## config.mk

```make
export PLATFORM = ihp-sg13g2
export DESIGN_NAME = task_finish_arbiter_flat
export DESIGN_NICKNAME = d
export VERILOG_FILES = /design/src/rtl/task_finish_arbiter_if.sv /design/src/rtl/task_finish_arbiter.sv /design/src/flat_wrapper.sv
export SDC_FILE = /design/constraint.sdc
export NUM_CORES = 1
export LEC_CHECK = 0
export ABC_AREA = 1
export BUFFER_PORTS_ARGS = -buffer_cell sg13g2_buf_4
export CORE_MARGIN = 20
export CORE_UTILIZATION = 30
export DETAILED_ROUTE_END_ITERATION = 7
export PLACE_DENSITY_LB_ADDON = 0.15
export SYNTH_ARGS = -nofsm -noshare
export SYNTH_HDL_FRONTEND = slang
export SYNTH_SLANG_ARGS = --single-unit
export TNS_END_PERCENT = 30
```

## constraint.sdc

```tcl
create_clock -name clk -period 2 [get_ports clk]
set_input_delay 0.1 -clock clk [delete_from_list [all_inputs] [get_ports clk]]
set_output_delay 0.1 -clock clk [all_outputs]
set_load 0.02 [all_outputs]
```

## src/rtl/task_finish_arbiter_if.sv

```systemverilog
`default_nettype none
// ============================================================================
// Module      : task_finish_arbiter_if
// Description : Bundle of the task-finish arbiter signals.
//               - master : the cores and serializer side, which drives
//                          dispatches, finish requests and the output ready.
//               - slave  : the arbiter, which returns the per-core ready
//                          signals, the output event and the status flags.
//               Signals:
//                 core_dispatch      one-cycle dispatch pulse per core
//                 core_finish_valid  per-core finish request
//                 core_finish_ready  per-core finish accept (core in RUN)
//                 out_finish_valid   finish event to the serializer
//                 out_finish_core    core id of the finish event
//                 out_finish_ready   serializer accepts the event
//                 fin_pending_count  number of cores in FIN
//                 all_cores_idle     nothing running, pending or in flight
//                 err_valid          sticky protocol-error flag
//                 err_core           core id of the first error
// Revision    : 1.0 - initial release
// ============================================================================
interface task_finish_arbiter_if #(
  parameter int NUM_CORES   = 10,
  parameter int LOG_N_CORES = $clog2(NUM_CORES)
);
  logic [NUM_CORES-1:0]   core_dispatch;
  logic [NUM_CORES-1:0]   core_finish_valid;
  logic [NUM_CORES-1:0]   core_finish_ready;
  logic                   out_finish_valid;
  logic [LOG_N_CORES-1:0] out_finish_core;
  logic                   out_finish_ready;
  logic [LOG_N_CORES:0]   fin_pending_count;
  logic                   all_cores_idle;
  logic                   err_valid;
  logic [LOG_N_CORES-1:0] err_core;

  modport master (
    output core_dispatch, core_finish_valid, out_finish_ready,
    input  core_finish_ready, out_finish_valid, out_finish_core,
    input  fin_pending_count, all_cores_idle, err_valid, err_core
  );

  modport slave (
    input  core_dispatch, core_finish_valid, out_finish_ready,
    output core_finish_ready, out_finish_valid, out_finish_core,
    output fin_pending_count, all_cores_idle, err_valid, err_core
  );
endinterface
`default_nettype wire

```

## src/rtl/task_finish_arbiter.sv

```systemverilog
`default_nettype none
// ============================================================================
// Module      : task_finish_arbiter
// Description : Tracks each core's task lifecycle (IDLE -> RUN -> FIN) and
//               forwards finish events to the serializer's single finish port,
//               one per cycle, round-robin, through a registered output slot.
//               Also reports sticky protocol errors and the idle status.
// Ports       : clk  - clock
//               rstn - asynchronous active-low reset
//               bus  - task_finish_arbiter_if.slave (see interface header)
// Revision    : 1.0 - initial release
// ============================================================================
module task_finish_arbiter #(
  parameter int NUM_CORES    = 10,
  parameter int LOG_N_CORES  = $clog2(NUM_CORES),
  parameter int IGNORE_CORE0 = 1
) (
  input  wire logic             clk,
  input  wire logic             rstn,
  task_finish_arbiter_if.slave  bus
);

  localparam logic [LOG_N_CORES:0]   c_num_cores = (LOG_N_CORES+1)'(NUM_CORES);
  localparam logic [LOG_N_CORES-1:0] c_last_core = LOG_N_CORES'(NUM_CORES - 1);

  typedef enum logic [1:0] {
    ST_IDLE = 2'b00,
    ST_RUN  = 2'b01,
    ST_FIN  = 2'b10
  } core_state_e;

  core_state_e            r_state     [NUM_CORES];
  core_state_e            w_state_nxt [NUM_CORES];

  logic                   r_out_valid;
  logic [LOG_N_CORES-1:0] r_out_core;
  logic [LOG_N_CORES-1:0] r_rr_ptr;
  logic                   r_err_valid;
  logic [LOG_N_CORES-1:0] r_err_core;

  logic [NUM_CORES-1:0]   w_is_run;
  logic [NUM_CORES-1:0]   w_is_fin;
  logic [NUM_CORES-1:0]   w_is_out;
  logic [NUM_CORES-1:0]   w_elig;
  logic [NUM_CORES-1:0]   w_err_vec;
  logic [NUM_CORES-1:0]   w_busy;
  logic                   w_out_hs;
  logic                   w_slot_free;
  logic [LOG_N_CORES-1:0] w_rot_idx [NUM_CORES];
  logic                   w_pick_found;
  logic [LOG_N_CORES-1:0] w_pick_core;
  logic [LOG_N_CORES-1:0] w_rr_nxt;
  logic [LOG_N_CORES-1:0] w_err_idx;
  logic [LOG_N_CORES:0]   w_fin_cnt;

  assign w_out_hs    = r_out_valid & bus.out_finish_ready;
  assign w_slot_free = !r_out_valid | bus.out_finish_ready;

  // Per-core state register
  always_ff @(posedge clk or negedge rstn) begin
    if (!rstn) begin
      for (int i = 0; i < NUM_CORES; i++) r_state[i] <= ST_IDLE;
    end else begin
      for (int i = 0; i < NUM_CORES; i++) r_state[i] <= w_state_nxt[i];
    end
  end

  // Per-core next state, flags and error detection
  always_comb begin
    for (int i = 0; i < NUM_CORES; i++) begin
      w_is_run[i]  = (r_state[i] == ST_RUN);
      w_is_fin[i]  = (r_state[i] == ST_FIN);
      w_is_out[i]  = r_out_valid && (r_out_core == LOG_N_CORES'(i));
      // The core already sitting in the output slot must not win again.
      w_elig[i]    = w_is_fin[i] && !w_is_out[i];
      // Dispatch to a busy core and finish from an idle core are both illegal;
      // the offending request is dropped and the state is left untouched.
      w_err_vec[i] = (bus.core_dispatch[i] && (r_state[i] != ST_IDLE)) ||
                     (bus.core_finish_valid[i] && (r_state[i] == ST_IDLE));
      w_busy[i]    = (w_is_run[i] || w_is_fin[i]) &&
                     !((IGNORE_CORE0 != 0) && (i == 0));
      w_state_nxt[i] = r_state[i];
      case (r_state[i])
        ST_IDLE: if (bus.core_dispatch[i])     w_state_nxt[i] = ST_RUN;
        ST_RUN:  if (bus.core_finish_valid[i]) w_state_nxt[i] = ST_FIN;
        ST_FIN:  if (w_out_hs && w_is_out[i])  w_state_nxt[i] = ST_IDLE;
        default:                               w_state_nxt[i] = ST_IDLE;
      endcase
    end
  end

  // Candidate order for the round-robin search: rr_ptr, rr_ptr+1, ... mod N
  for (genvar k = 0; k < NUM_CORES; k++) begin : g_rot
    logic [LOG_N_CORES:0] w_sum;
    assign w_sum        = {1'b0, r_rr_ptr} + (LOG_N_CORES+1)'(k);
    assign w_rot_idx[k] = (w_sum >= c_num_cores) ? LOG_N_CORES'(w_sum - c_num_cores)
                                                 : LOG_N_CORES'(w_sum);
  end

  always_comb begin
    w_pick_found = 1'b0;
    w_pick_core  = '0;
    for (int k = 0; k < NUM_CORES; k++) begin
      if (!w_pick_found && w_elig[w_rot_idx[k]]) begin
        w_pick_found = 1'b1;
        w_pick_core  = w_rot_idx[k];
      end
    end
  end

  assign w_rr_nxt = (w_pick_core == c_last_core) ? '0
                                                 : w_pick_core + LOG_N_CORES'(1);

  // Descending scan so the lowest erroring index is the one left standing.
  always_comb begin
    w_err_idx = '0;
    for (int i = NUM_CORES - 1; i >= 0; i--) begin
      if (w_err_vec[i]) w_err_idx = LOG_N_CORES'(i);
    end
  end

  always_comb begin
    w_fin_cnt = '0;
    for (int i = 0; i < NUM_CORES; i++) begin
      w_fin_cnt = w_fin_cnt + (LOG_N_CORES+1)'(w_is_fin[i]);
    end
  end

  // Output slot, round-robin pointer and sticky error capture
  always_ff @(posedge clk or negedge rstn) begin
    if (!rstn) begin
      r_out_valid <= 1'b0;
      r_out_core  <= '0;
      r_rr_ptr    <= '0;
      r_err_valid <= 1'b0;
      r_err_core  <= '0;
    end else begin
      if (w_slot_free) begin
        r_out_valid <= w_pick_found;
        if (w_pick_found) begin
          r_out_core <= w_pick_core;
          r_rr_ptr   <= w_rr_nxt;
        end
      end
      if (!r_err_valid && (|w_err_vec)) begin
        r_err_valid <= 1'b1;
        r_err_core  <= w_err_idx;
      end
    end
  end

  assign bus.core_finish_ready = w_is_run;
  assign bus.out_finish_valid  = r_out_valid;
  assign bus.out_finish_core   = r_out_core;
  assign bus.fin_pending_count = w_fin_cnt;
  assign bus.all_cores_idle    = !(|w_busy) && !r_out_valid;
  assign bus.err_valid         = r_err_valid;
  assign bus.err_core          = r_err_core;

endmodule
`default_nettype wire

```

## src/flat_wrapper.sv

```systemverilog
// flat-port wrapper written by rule: the top's interface ports become plain ports
module task_finish_arbiter_flat 
#(
  parameter int NUM_CORES    = 10,
  parameter int LOG_N_CORES  = $clog2(NUM_CORES),
  parameter int IGNORE_CORE0 = 1
)
  (clk, rstn, bus_core_dispatch, bus_core_finish_valid, bus_out_finish_ready, bus_core_finish_ready, bus_out_finish_valid, bus_out_finish_core, bus_fin_pending_count, bus_all_cores_idle, bus_err_valid, bus_err_core);
  task_finish_arbiter_if #(.NUM_CORES(NUM_CORES), .LOG_N_CORES(LOG_N_CORES)) bus_i ();
  input  wire logic clk;
  input  wire logic rstn;
  input wire logic [$bits(bus_i.core_dispatch)-1:0] bus_core_dispatch;
  input wire logic [$bits(bus_i.core_finish_valid)-1:0] bus_core_finish_valid;
  input wire logic [$bits(bus_i.out_finish_ready)-1:0] bus_out_finish_ready;
  output wire logic [$bits(bus_i.core_finish_ready)-1:0] bus_core_finish_ready;
  output wire logic [$bits(bus_i.out_finish_valid)-1:0] bus_out_finish_valid;
  output wire logic [$bits(bus_i.out_finish_core)-1:0] bus_out_finish_core;
  output wire logic [$bits(bus_i.fin_pending_count)-1:0] bus_fin_pending_count;
  output wire logic [$bits(bus_i.all_cores_idle)-1:0] bus_all_cores_idle;
  output wire logic [$bits(bus_i.err_valid)-1:0] bus_err_valid;
  output wire logic [$bits(bus_i.err_core)-1:0] bus_err_core;
  assign bus_i.core_dispatch = bus_core_dispatch;
  assign bus_i.core_finish_valid = bus_core_finish_valid;
  assign bus_i.out_finish_ready = bus_out_finish_ready;
  assign bus_core_finish_ready = bus_i.core_finish_ready;
  assign bus_out_finish_valid = bus_i.out_finish_valid;
  assign bus_out_finish_core = bus_i.out_finish_core;
  assign bus_fin_pending_count = bus_i.fin_pending_count;
  assign bus_all_cores_idle = bus_i.all_cores_idle;
  assign bus_err_valid = bus_i.err_valid;
  assign bus_err_core = bus_i.err_core;
  task_finish_arbiter #(.NUM_CORES(NUM_CORES), .LOG_N_CORES(LOG_N_CORES), .IGNORE_CORE0(IGNORE_CORE0)) u_core (.clk(clk), .rstn(rstn), .bus(bus_i));
endmodule
```

==> summary.md, run 1 <==
| Metric | Value |
|---|---|
| ANT nets after route | 0 |
| DR iter-0 viols | 279 |
| Via density | 5.30 |
| WL Metal2 | 10.3 mm |
| Wire per inst | 20.6 um |
| Fmax | 426 MHz |
| Ys Warns | 1 |
| Initial Util | 0.309 |
| First-pass GRT wire length | 27.6 mm |
| I/O Buffers | 47 |
| Yosys cell types | 34 |
| Final setup fails | 14 |
| Largest net degree at the start of global routing | 9 |
| Die ar. | 35200 um^2 |
| Worst slew pin tran | 0.239 ns |
| Number of I/O pins | 49 |
| DR vias | 4703 |
| Crit Path Category | reg2reg |
| Tap cells | 0 |
| Max Buffers Root-to-Sink | 2 |
| Antenna fix cells | 0 |
| Hold_sp | bus_core_dispatch[6] |
| Outcome | finished with violations |
| Cts bufs inserted | 9 |
| Area Overhead vs Synth | 43.6% |
| Drt total wl | 18.3 mm |
| DRT Pass-1 Iters | 5 |
| Metal3 wire len | 7.34 mm |
| Critical path depth | 28 |
| Crit-path leading delay family | buffers and inverters |
| HP Class | in2reg |
| Tot GR Track Use | 0.0662 |
| Layout net count | 907 |
| Core area | 21100 um^2 |
| Post-synth top area cell | dfrbpq_1 |
| Post-Syn Instances | 600 |
| R2R Path Start | u_core.bus.out_finish_core[2] |
| FF+latch count, synth | 34 |
| Final period utilization | 1.17 |
| Worst path required time | 2.05 ns |
| Initial antenna violation count | 0 |
| Post-synthesis sequential area ratio | 0.255 |
| Critical Path Sink Type | flip-flop |
| Setup WS post-layout | -0.348 ns |
| Placer Congestion | 0.516 |
| Sink Count | 34 |
| RSZ-0062 raised after global routing | true |
| Total gr overflow | 0 |
| Number of global-route vias before repair | 4579 |
| Clock Latency Late Sink | 0.17 ns |
| Failing checks | negative setup slack |
| Crit path buffers/inverters | 24 |
| Clock Skew | 0.00386 ns |
| Worst Hold Margin | 0.121 ns |
| Max-fanout violation count | 0 |
| Crit Reg-Reg Endpoint | u_core.r_state[15] |
| Worst R2R Setup Slack | -0.35 ns |
| Clk slew on worst S/H paths | 0.03 ns |
| Row count | 38 |
| Root Buffer | buf_8 |
| Routed wl Metal4 | 697 um |
| Synth Cell Area | 6530 um^2 |
| Fin. max-slew vios | 0 |
| Top-area cell type share of the netlist area | 0.255 |
| Highest Signal Layer | Metal4 |
| Worst EP arrival | 2.39 ns |
| CP most frequent cell | buf_1 |
| Crit path time final | 2.35 ns |
| CTS tree | done |
| Most frequent cells in the layout | 218 x buf_1, 117 x nand2_1, 66 x nor2_1 |
| Die extent in y | 188 um |
| Drt drc | 0 |
| Synth top area cells | dfrbpq_1 26%, nand2_1 14%, nor2_1 9.0%, nand3_1 6.9%, o21ai_1 6.3% |
| Slowest-stage cell, CP | dfrbpq_2 |
| Worst Reg-to-Reg Cells | 28 |
| Htree depth | 3 |
| Max FO, Critical Path | 4 |
| Worst hold path cell count | 2 |
| Die X | 188 um |
| Mean Syn Cell Area | 10.9 um^2 |
| Share of cells above drive strength 1 | 0.215 |
| Hold Violations, Final | 0 |
| Crit path launch type | flip-flop |
| Syn nets | 623 |
| Post-DP HPWL | 14.7 mm |
| CP peak stage delay | 0.19 ns |
| Commonest non-fill, non-tap cell in the layout | buf_1 |
| Slew margin rel. | 0.905 |
| Max cap viols | 0 |
| Hold endpoint | u_core.r_state[6] |
==> sequential cells by signal, indices dropped and copies added, names as in the netlist <==
name                         flops
u_core.r_state                  20
u_core.bus.err_core              4
u_core.bus.out_finish_core       4
u_core.r_rr_ptr                  4
u_core.bus.err_valid             1
u_core.bus.out_finish_valid      1
==> worst reg2reg max path: cells and delay by family, from the launching register on <==
kind | cells | stage delay (ns)
buffers and inverters | 24 | 1.71
DFF | 1 | 0.19
and+or+nand+nor | 4 | 0.35
==> how the worst max path moves through the flow <==
stage,start,endpoint,slack (ns)
4_1_cts,u_core.r_state[17],bus_fin_pending_count[2],-0.22
6_report,u_core.bus.out_finish_core[2],u_core.r_state[15],-0.35
2_1_floorplan,u_core.r_rr_ptr[3],u_core.bus.out_finish_core[0],-0.005
5_1_grt,u_core.bus.out_finish_core[2],u_core.r_state[15],-0.45
3_3_place_gp,u_core.r_rr_ptr[1],u_core.bus.out_finish_core[1],-0.18
3_5_place_dp,u_core.r_rr_ptr[1],u_core.r_rr_ptr[1],-0.23
==> stage by stage <==
step | util | setup WS, ns | setup TNS, ns | cells | area (um^2)
2_1_floorplan | - | -0.00481 | -0.00629 | 600 | 6540
3_3_place_gp | 0.401 | -0.180 | -1.45 | 817 | 8460
3_5_place_dp | 0.401 | -0.227 | -2.04 | 817 | 8460
4_1_cts | 0.421 | -0.224 | -2.37 | 851 | 8880
5_1_grt | 0.444 | -0.453 | -5.03 | 888 | 9380
6_report | 0.444 | -0.348 | -2.64 | 888 | 9380
==> cell families (layout without fill, tap and decap cells) <==
group	Yosys count	in the layout	synth area share
AO/OA/AOI/OAI	95	95	0.141
XOR/XNOR	13	13	0.0289
buffers and inverters	86	374	0.101
flip-flops	34	34	0.255
multiplexers	1	1	0.00278
other	1	1	0.00111
AND/OR/NAND/NOR	370	370	0.470
==> cell usage after synthesis <==
library cell / number
nand2_1: 130
nor2_1: 81
inv_1: 56
nand3_1: 50
o21ai_1: 45
dfrbpq_1: 34
a21oi_1: 32
nor3_1: 27
nor2b_1: 20
nand2b_1: 16
buf_1: 14
nand2_2: 13
nor2_2: 13
xnor2_1: 10
a21o_1: 9
a22oi_1: 6
and2_1: 5
inv_2: 5
nand4_1: 5
a21oi_2: 3
buf_8: 3
inv_4: 3
nor4_1: 3
xor2_1: 3
buf_2: 2
nand2b_2: 2
nor2b_2: 2
nor3_2: 2
buf_16: 1
buf_4: 1
inv_16: 1
mux2_1: 1
or2_1: 1
tielo: 1
==> timing repair <==
| item | 4_1_cts | 5_1_grt |
|---|---|---|
| pin swaps | 9 | 38 |
| endpoints found under the setup margin | 13 | 13 |
| setup buffers | 20 | 38 |
| hold buffers | 0 | 0 |
| gates resized for setup | 13 | 58 |
==> cell type report <==
class                   count  area (um^2)
fillers                  1431        11700
tie cells                   1         7.26
flip-flops and latches     34         1680
repair buffers            294         2630
inverters                  65          421
multi-input cells         479         4400
clock inverters             6         32.7
clock buffers               9          212
==> routing by layer <==
layer,global-route usage,up-vias
Metal1,-,2526
Metal2,0.172,2058
Metal3,0.100,119
Metal4,0.00113,0
Metal5,0,-
Power of run 1 is left out: the tool's default activity adds up to more than one toggle a clock period on the data nets, which glitch-free logic cannot reach.
==> run 2, diff against run 1 <==
--- a/config.mk
+++ b/config.mk
@@ -9,3 +9,2 @@
 export BUFFER_PORTS_ARGS = -buffer_cell sg13g2_buf_4
-export CORE_MARGIN = 20
 export CORE_UTILIZATION = 30
==> constraint.sdc (replaced) <==
create_clock -name clk -period 2 [get_ports clk]
set_input_delay 0.5 -clock clk [delete_from_list [all_inputs] [get_ports clk]]
set_output_delay 0.5 -clock clk [all_outputs]
set_load 0.02 [all_outputs]
==> run 2 against run 1 <==
  * Global-route usage increased by 0.68 points
  * Count of clock-buffer cells in the layout unchanged
  * The run still ends with negative setup slack unresolved
  * Worst hold slack improved by 0.16 ns
  * Clock skew increased by 0.0019 ns
  * Fmax decreased by 9.5%
  * Flip-flop and latch count unchanged
  * Final cell count increased by 3.2%
  * Routed wire length increased by 1.5%
  * Core utilization increased by 0.36 points
  * Worst setup slack got worse by 0.25 ns
  * Design area increased by 0.81%
  * Via count increased by 4.5%
==> summary.md, run 2 (synthesis results as in run 1) <==
| Metric | Value |
|---|---|
| I/O Buffers | 47 (unchanged) |
| Top reg by flops | u_core.r_state |
| Clock Latency Late Sink | 0.18 ns (about the same) |
| Failing checks | negative setup slack |
| Tap cells | 0 (unchanged) |
| Hold endpoint | u_core.bus.err_core[3] |
| DR iter-0 viols | 266 (-4.7%) |
| Crit path launch type | flip-flop |
| Worst Hold Margin | 0.286 ns (+0.165 ns) |
| Final setup fails | 15 (+1) |
| Antenna fix cells | 0 (unchanged) |
| Worst hold path cell count | 2 (unchanged) |
| Max cap viols | 0 (unchanged) |
| Seq. cell area | 1680 um^2 (unchanged) |
| Slew margin rel. | 0.874 (-0.0311) |
| Clk slew on worst S/H paths | 0.03 ns (about the same) |
| Worst Reg-to-Reg Cells | 35 (+25%) |
| Tot GR Track Use | 0.0730 (+0.00678) |
| Outcome | finished with violations |
| Drt total wl | 18.6 mm (+1.5%) |
| CTS tree | done |
| Sum of negative setup slack | -5.97 ns (-3.33 ns) |
| Max Buffers Root-to-Sink | 2 (unchanged) |
| Number of I/O pins | 49 (unchanged) |
| Die ar. | 33300 um^2 (-5.3%) |
| Most frequent cells in the layout | 255 x buf_1, 118 x nand2_1, 69 x nor2_1 |
| Row count | 38 (unchanged) |
| Core area | 21100 um^2 (unchanged) |
| Worst EP arrival | 2.09 ns (-0.30 ns) |
| Number of global-route vias before repair | 4632 (+1.2%) |
| Setup WS post-layout | -0.595 ns (-0.247 ns) |
| Largest net degree at the start of global routing | 9 (unchanged) |
| Critical Path Sink Type | output port |
| Hold Violations, Final | 0 (unchanged) |
| Fin. max-slew vios | 0 (unchanged) |
| Die X | 183 um (-2.7%) |
| Cts bufs inserted | 9 (unchanged) |
| Worst R2R Setup Slack | -0.55 ns (-0.20 ns) |
| RSZ-0062 raised after global routing | true |
| Max FO, Critical Path | 2 (-2) |
| Die extent in y | 183 um (-2.7%) |
| Hold-fix buffers at CTS | 0 (unchanged) |
| Area Overhead vs Synth | 44.8% |
| Crit Path Category | reg2out |
| ANT nets after route | 0 (unchanged) |
| Root Buffer | buf_8 |
| Sink Count | 34 (unchanged) |
| Hold_sp | u_core.bus.err_core[3] |
| Largest register FFs | 20 (unchanged) |
| Layout net count | 935 (+3.1%) |
| HP Class | reg2reg |
| Fmax | 385 MHz (-9.5%) |
| R2R Path Start | u_core.r_state[19] |
| Fill count | 1394 (-2.6%) |
| Area of the multi-input gates | 4330 um^2 (-1.4%) |
| Worst slew pin tran | 0.317 ns (+0.0779 ns) |
| Final period utilization | 1.30 (+0.123) |
| Htree depth | 3 (unchanged) |
| Wire per inst | 20.3 um (-1.6%) |
| First-pass GRT wire length | 28.5 mm (+3.2%) |
| Drt drc | 0 (unchanged) |
| Worst path required time | 1.50 ns (-0.55 ns) |
| Post-DP HPWL | 14.8 mm (+0.21%) |
| Share of cells above drive strength 1 | 0.182 (-0.0328) |
| Placer Congestion | 0.474 (-8.2%) |
| Crit Reg-Reg Endpoint | u_core.r_state[19] |
| Max-fanout violation count | 0 (unchanged) |
| DR vias | 4913 (+4.5%) |
| Initial Util | 0.309 (unchanged) |
| DRT Pass-1 Iters | 5 (unchanged) |
| Crit path time final | 2.59 ns (+0.247 ns) |
| Commonest non-fill, non-tap cell in the layout | buf_1 |
| Clock Skew | 0.00576 ns (+0.00190 ns) |
| Initial antenna violation count | 0 (unchanged) |
| Final core occ | 0.448 (+0.00361) |
| Via density | 5.36 (+1.3%) |
| Total gr overflow | 0 (unchanged) |
-- run 2: layout make-up --
type,count,area share
timing repair buffer,322,0.293
clock inverter,6,0.00345
multi-input combinational,479,0.459
inverter,65,0.0441
tie,1,0.000768
clock buffer,9,0.0225
sequential,34,0.178
-- run 2: per-stage QoR --
stage               cells  worst slack (ns)  instance area, um^2
finish                916            -0.595                 9450
global route          916            -0.797                 9450
CTS                   883            -0.507                 9100
detailed placement    825            -0.343                 8500
global placement      825            -0.293                 8500
floorplan             600            -0.306                 6560
-- run 2: per-layer routing --
layer,global-route usage,wire [um],up-vias,part of all wire
Metal5,0,0,-,0
Metal4,0.00135,795,0,0.043
Metal3,0.106,7440,126,0.40
Metal2,0.195,10400,2195,0.56
Metal1,-,-,2592,-
-- run 2: worst max-delay path by stage --
stage	startpoint	end	slack (ns)	cells after the start
6_report	u_core.r_state[19]	bus_fin_pending_count[2]	-0.59	19
5_1_grt	u_core.r_state[19]	bus_fin_pending_count[2]	-0.80	19
4_1_cts	u_core.r_state[19]	bus_fin_pending_count[2]	-0.51	18
3_5_place_dp	u_core.r_state[19]	bus_fin_pending_count[2]	-0.34	18
3_3_place_gp	u_core.r_state[17]	bus_fin_pending_count[2]	-0.29	18
2_1_floorplan	u_core.r_state[17]	bus_fin_pending_count[2]	-0.31	17
-- run 2: what timing repair did --
item                       in CTS  in global routing
setup endpoints to repair      13                 14
pin swaps                      10                 31
resized for setup              16                 32
setup buffers                  43                 42
-- run 2: critical path, stage by stage, from the launching register on --
cell and delay (ns):
dfrbpq_2 0.19, inv_2 0.03, nor2_2 0.06, inv_2 0.04, buf_2 0.08, nor2_2 0.06
inv_2 0.04, nand2_2 0.03, xnor2_1 0.11, xor2_1 0.17, xnor2_1 0.14, xnor2_1 0.13
xor2_1 0.15, xnor2_1 0.13, xnor2_1 0.12, a21oi_2 0.10, inv_2 0.04, a21oi_2 0.07
xnor2_1 0.10, buf_4 0.12
Power of run 2 is left out for the same reason.
==> run 3, diff against run 2 <==
CORE_ASPECT_RATIO = 0.7   (was unset)
PLACE_DENSITY_LB_ADDON = 0.25   (was 0.15)
==> run 3 against run 2 <==
  * The run still ends with negative setup slack unresolved
  * Count of clock-buffer cells in the layout grew 1
  * Clock skew is 0.0024 ns lower
  * Register-to-register slack better by 0.17 ns
  * Design area shrank 4.7%
==> summary.md, run 3 (synthesis results as in run 1) <==
| Metric | Value |
|---|---|
| Slowest-stage cell, CP | xor2_1 |
| Placer Congestion | 0.507 (+7.0%) |
| Worst path cell trace | inv_2 -> nor2_2 -> inv_2 -> nor2_2 -> inv_2 -> nand2_2 -> xnor2_1 -> xor2_1 -> xnor2_1 -> xnor2_1 -> xor2_1 -> xnor2_1 -> xnor2_1 -> a21oi_2 -> inv_2 -> a21oi_2 -> xnor2_1 -> buf_4 |
| Share of cells above drive strength 1 | 0.169 (-0.0130) |
| CP most frequent cell | xnor2_1 |
| Antenna fix cells | 0 (unchanged) |
| Failing checks | negative setup slack |
| Routed wl Metal4 | 415 um (-48%) |
| Row count | 32 (-16%) |
| Fmax | 370 MHz (-4.0%) |
| Hold Violations, Final | 0 (unchanged) |
| Die ar. | 33500 um^2 (+0.49%) |
| GR Layer Usage Metal3 | 0.149 (+0.0433) |
| Pre-CTS WS | -0.511 ns (-0.167 ns) |
| Total gr overflow | 0 (unchanged) |
| Max Buffers Root-to-Sink | 2 (unchanged) |
| Max-fanout violation count | 0 (unchanged) |
| I/O Buffers | 47 (unchanged) |
| Die X | 211 um (+16%) |
| Via density | 5.38 (+0.37%) |
| Critical Path Sink Type | output port |
| CTS tree | done |
| Crit path time final | 2.70 ns (+0.109 ns) |
| Worst slew pin tran | 0.336 ns (+0.0195 ns) |
| Largest net degree at the start of global routing | 9 (unchanged) |
| Wire per inst | 21.4 um (+5.3%) |
| Core area | 21300 um^2 (+0.72%) |
| Max FO, Critical Path | 2 (unchanged) |
| Initial Util | 0.307 (-0.00222) |
| Fill count | 1408 (+1.0%) |
| Crit Path Category | reg2out |
| Most frequent cells in the layout | 209 x buf_1, 124 x nand2_1, 77 x nor2_1 |
| Largest register FFs | 20 (unchanged) |
| Layout net count | 886 (-5.2%) |
| Sink Count | 34 (unchanged) |
| Final setup fails | 13 (-2) |
| Top reg by flops | u_core.r_state |
| Area Overhead vs Synth | 38.0% |
| Drt total wl | 18.6 mm (-0.23%) |
| Post-DP HPWL | 15.8 mm (+6.7%) |
| Worst EP arrival | 2.20 ns (+0.11 ns) |
| Setup WS post-layout | -0.704 ns (-0.109 ns) |
| Crit path launch type | flip-flop |
| Tap cells | 0 (unchanged) |
| First-pass GRT wire length | 29.0 mm (+1.7%) |
| DR vias | 4673 (-4.9%) |
| Initial antenna violation count | 0 (unchanged) |
| Cts bufs inserted | 9 (unchanged) |
| GR Util Metal2 | 0.147 (-0.0485) |
| Root Buffer | buf_8 |
| ANT nets after route | 0 (unchanged) |
| DRT Pass-1 Iters | 4 (-1) |
| Commonest non-fill, non-tap cell in the layout | buf_1 |
| CP peak stage delay | 0.20 ns (about the same) |
| HP Class | reg2reg |
| Clock Latency Late Sink | 0.18 ns (about the same) |
| Metal3 wire len | 10.0 mm (+35%) |
| RSZ-0062 raised after global routing | true |
| Max cap viols | 0 (unchanged) |
| GR Metal4 Demand/Resource | 0.00105 (-0.000299) |
| Htree depth | 3 (unchanged) |
| Outcome | finished with violations |
| Fin. max-slew vios | 0 (unchanged) |
| Slew margin rel. | 0.866 (-0.00776) |
| Die extent in y | 158 um (-13%) |
| Worst path required time | 1.50 ns (about the same) |
| WL Metal2 | 8.13 mm (-22%) |
| Number of global-route vias before repair | 4778 (+3.2%) |
| Clk slew on worst S/H paths | 0.03 ns (about the same) |
| Clock Skew | 0.00338 ns (-0.00238 ns) |
| Number of I/O pins | 49 (unchanged) |
| DR iter-0 viols | 162 (-39%) |
| Tot GR Track Use | 0.0746 (+0.00162) |
| Drt drc | 0 (unchanged) |
| Final period utilization | 1.35 (+0.0545) |
| Grt peak-use layer | Metal3 |
## run 3: critical path: cells and delay by family (launching register included)
kind	cells	cell delay, ns
compound gates	2	0.18
xor+xnor	8	1.20
buf+inv	5	0.29
flops	1	0.19
simple gates	3	0.19
## run 3: path summary, 6_finish.rpt
kind | from | to | slack, ns | cells after the start
max | u_core.r_state[17] | bus_fin_pending_count[2] | -0.70 | 18
min | u_core.bus.err_core[1] | u_core.bus.err_core[1] | 0.29 | 2
max reg2reg | u_core.bus.out_finish_core[0] | u_core.r_rr_ptr[2] | -0.38 | 22
min reg2reg | u_core.bus.err_core[1] | u_core.bus.err_core[1] | 0.29 | 2
max in group asynchronous | rstn | u_core.r_rr_ptr[3] | 0.98 | 3
min in group asynchronous | rstn | u_core.r_state[11] | 0.54 | 1
## run 3: metal layers
metal   share of wire  vias to the layer above
Metal1              -                     2483
Metal2           0.44                     2100
Metal3           0.54                       90
Metal4          0.022                        0
Metal5              0                        -
## run 3: what timing repair did
action | in CTS | in global routing
pin swaps | 11 | 12
endpoints found under the setup margin | 13 | 13
hold endpoints to repair | 0 | 0
gates resized for setup | 6 | 16
setup buffers | 25 | 3
hold buffers | 0 | 0
## run 3: layout make-up
type,instances,area [um^2],share of cell area
clock buffers,10,220,0.0244
clock inverters,6,32.7,0.00363
inverters,65,417,0.0463
multi-input cells,479,4280,0.476
flip-flops and latches,34,1670,0.186
tie cells,1,7.26,0.000806
repair buffers,273,2380,0.264
## run 3: stage by stage
stage	hold WS, ns	setup TNS (ns)	instance area, um^2	instances	util
floorplan	0.320	-1.02	6560	600	-
global placement	0.279	-3.90	8520	830	0.401
detailed placement	0.280	-4.83	8520	830	0.401
CTS	0.291	-5.76	8970	871	0.422
global route	0.304	-8.07	9010	868	0.424
finish	0.291	-5.24	9010	868	0.424
Power of run 3 is left out for the same reason.
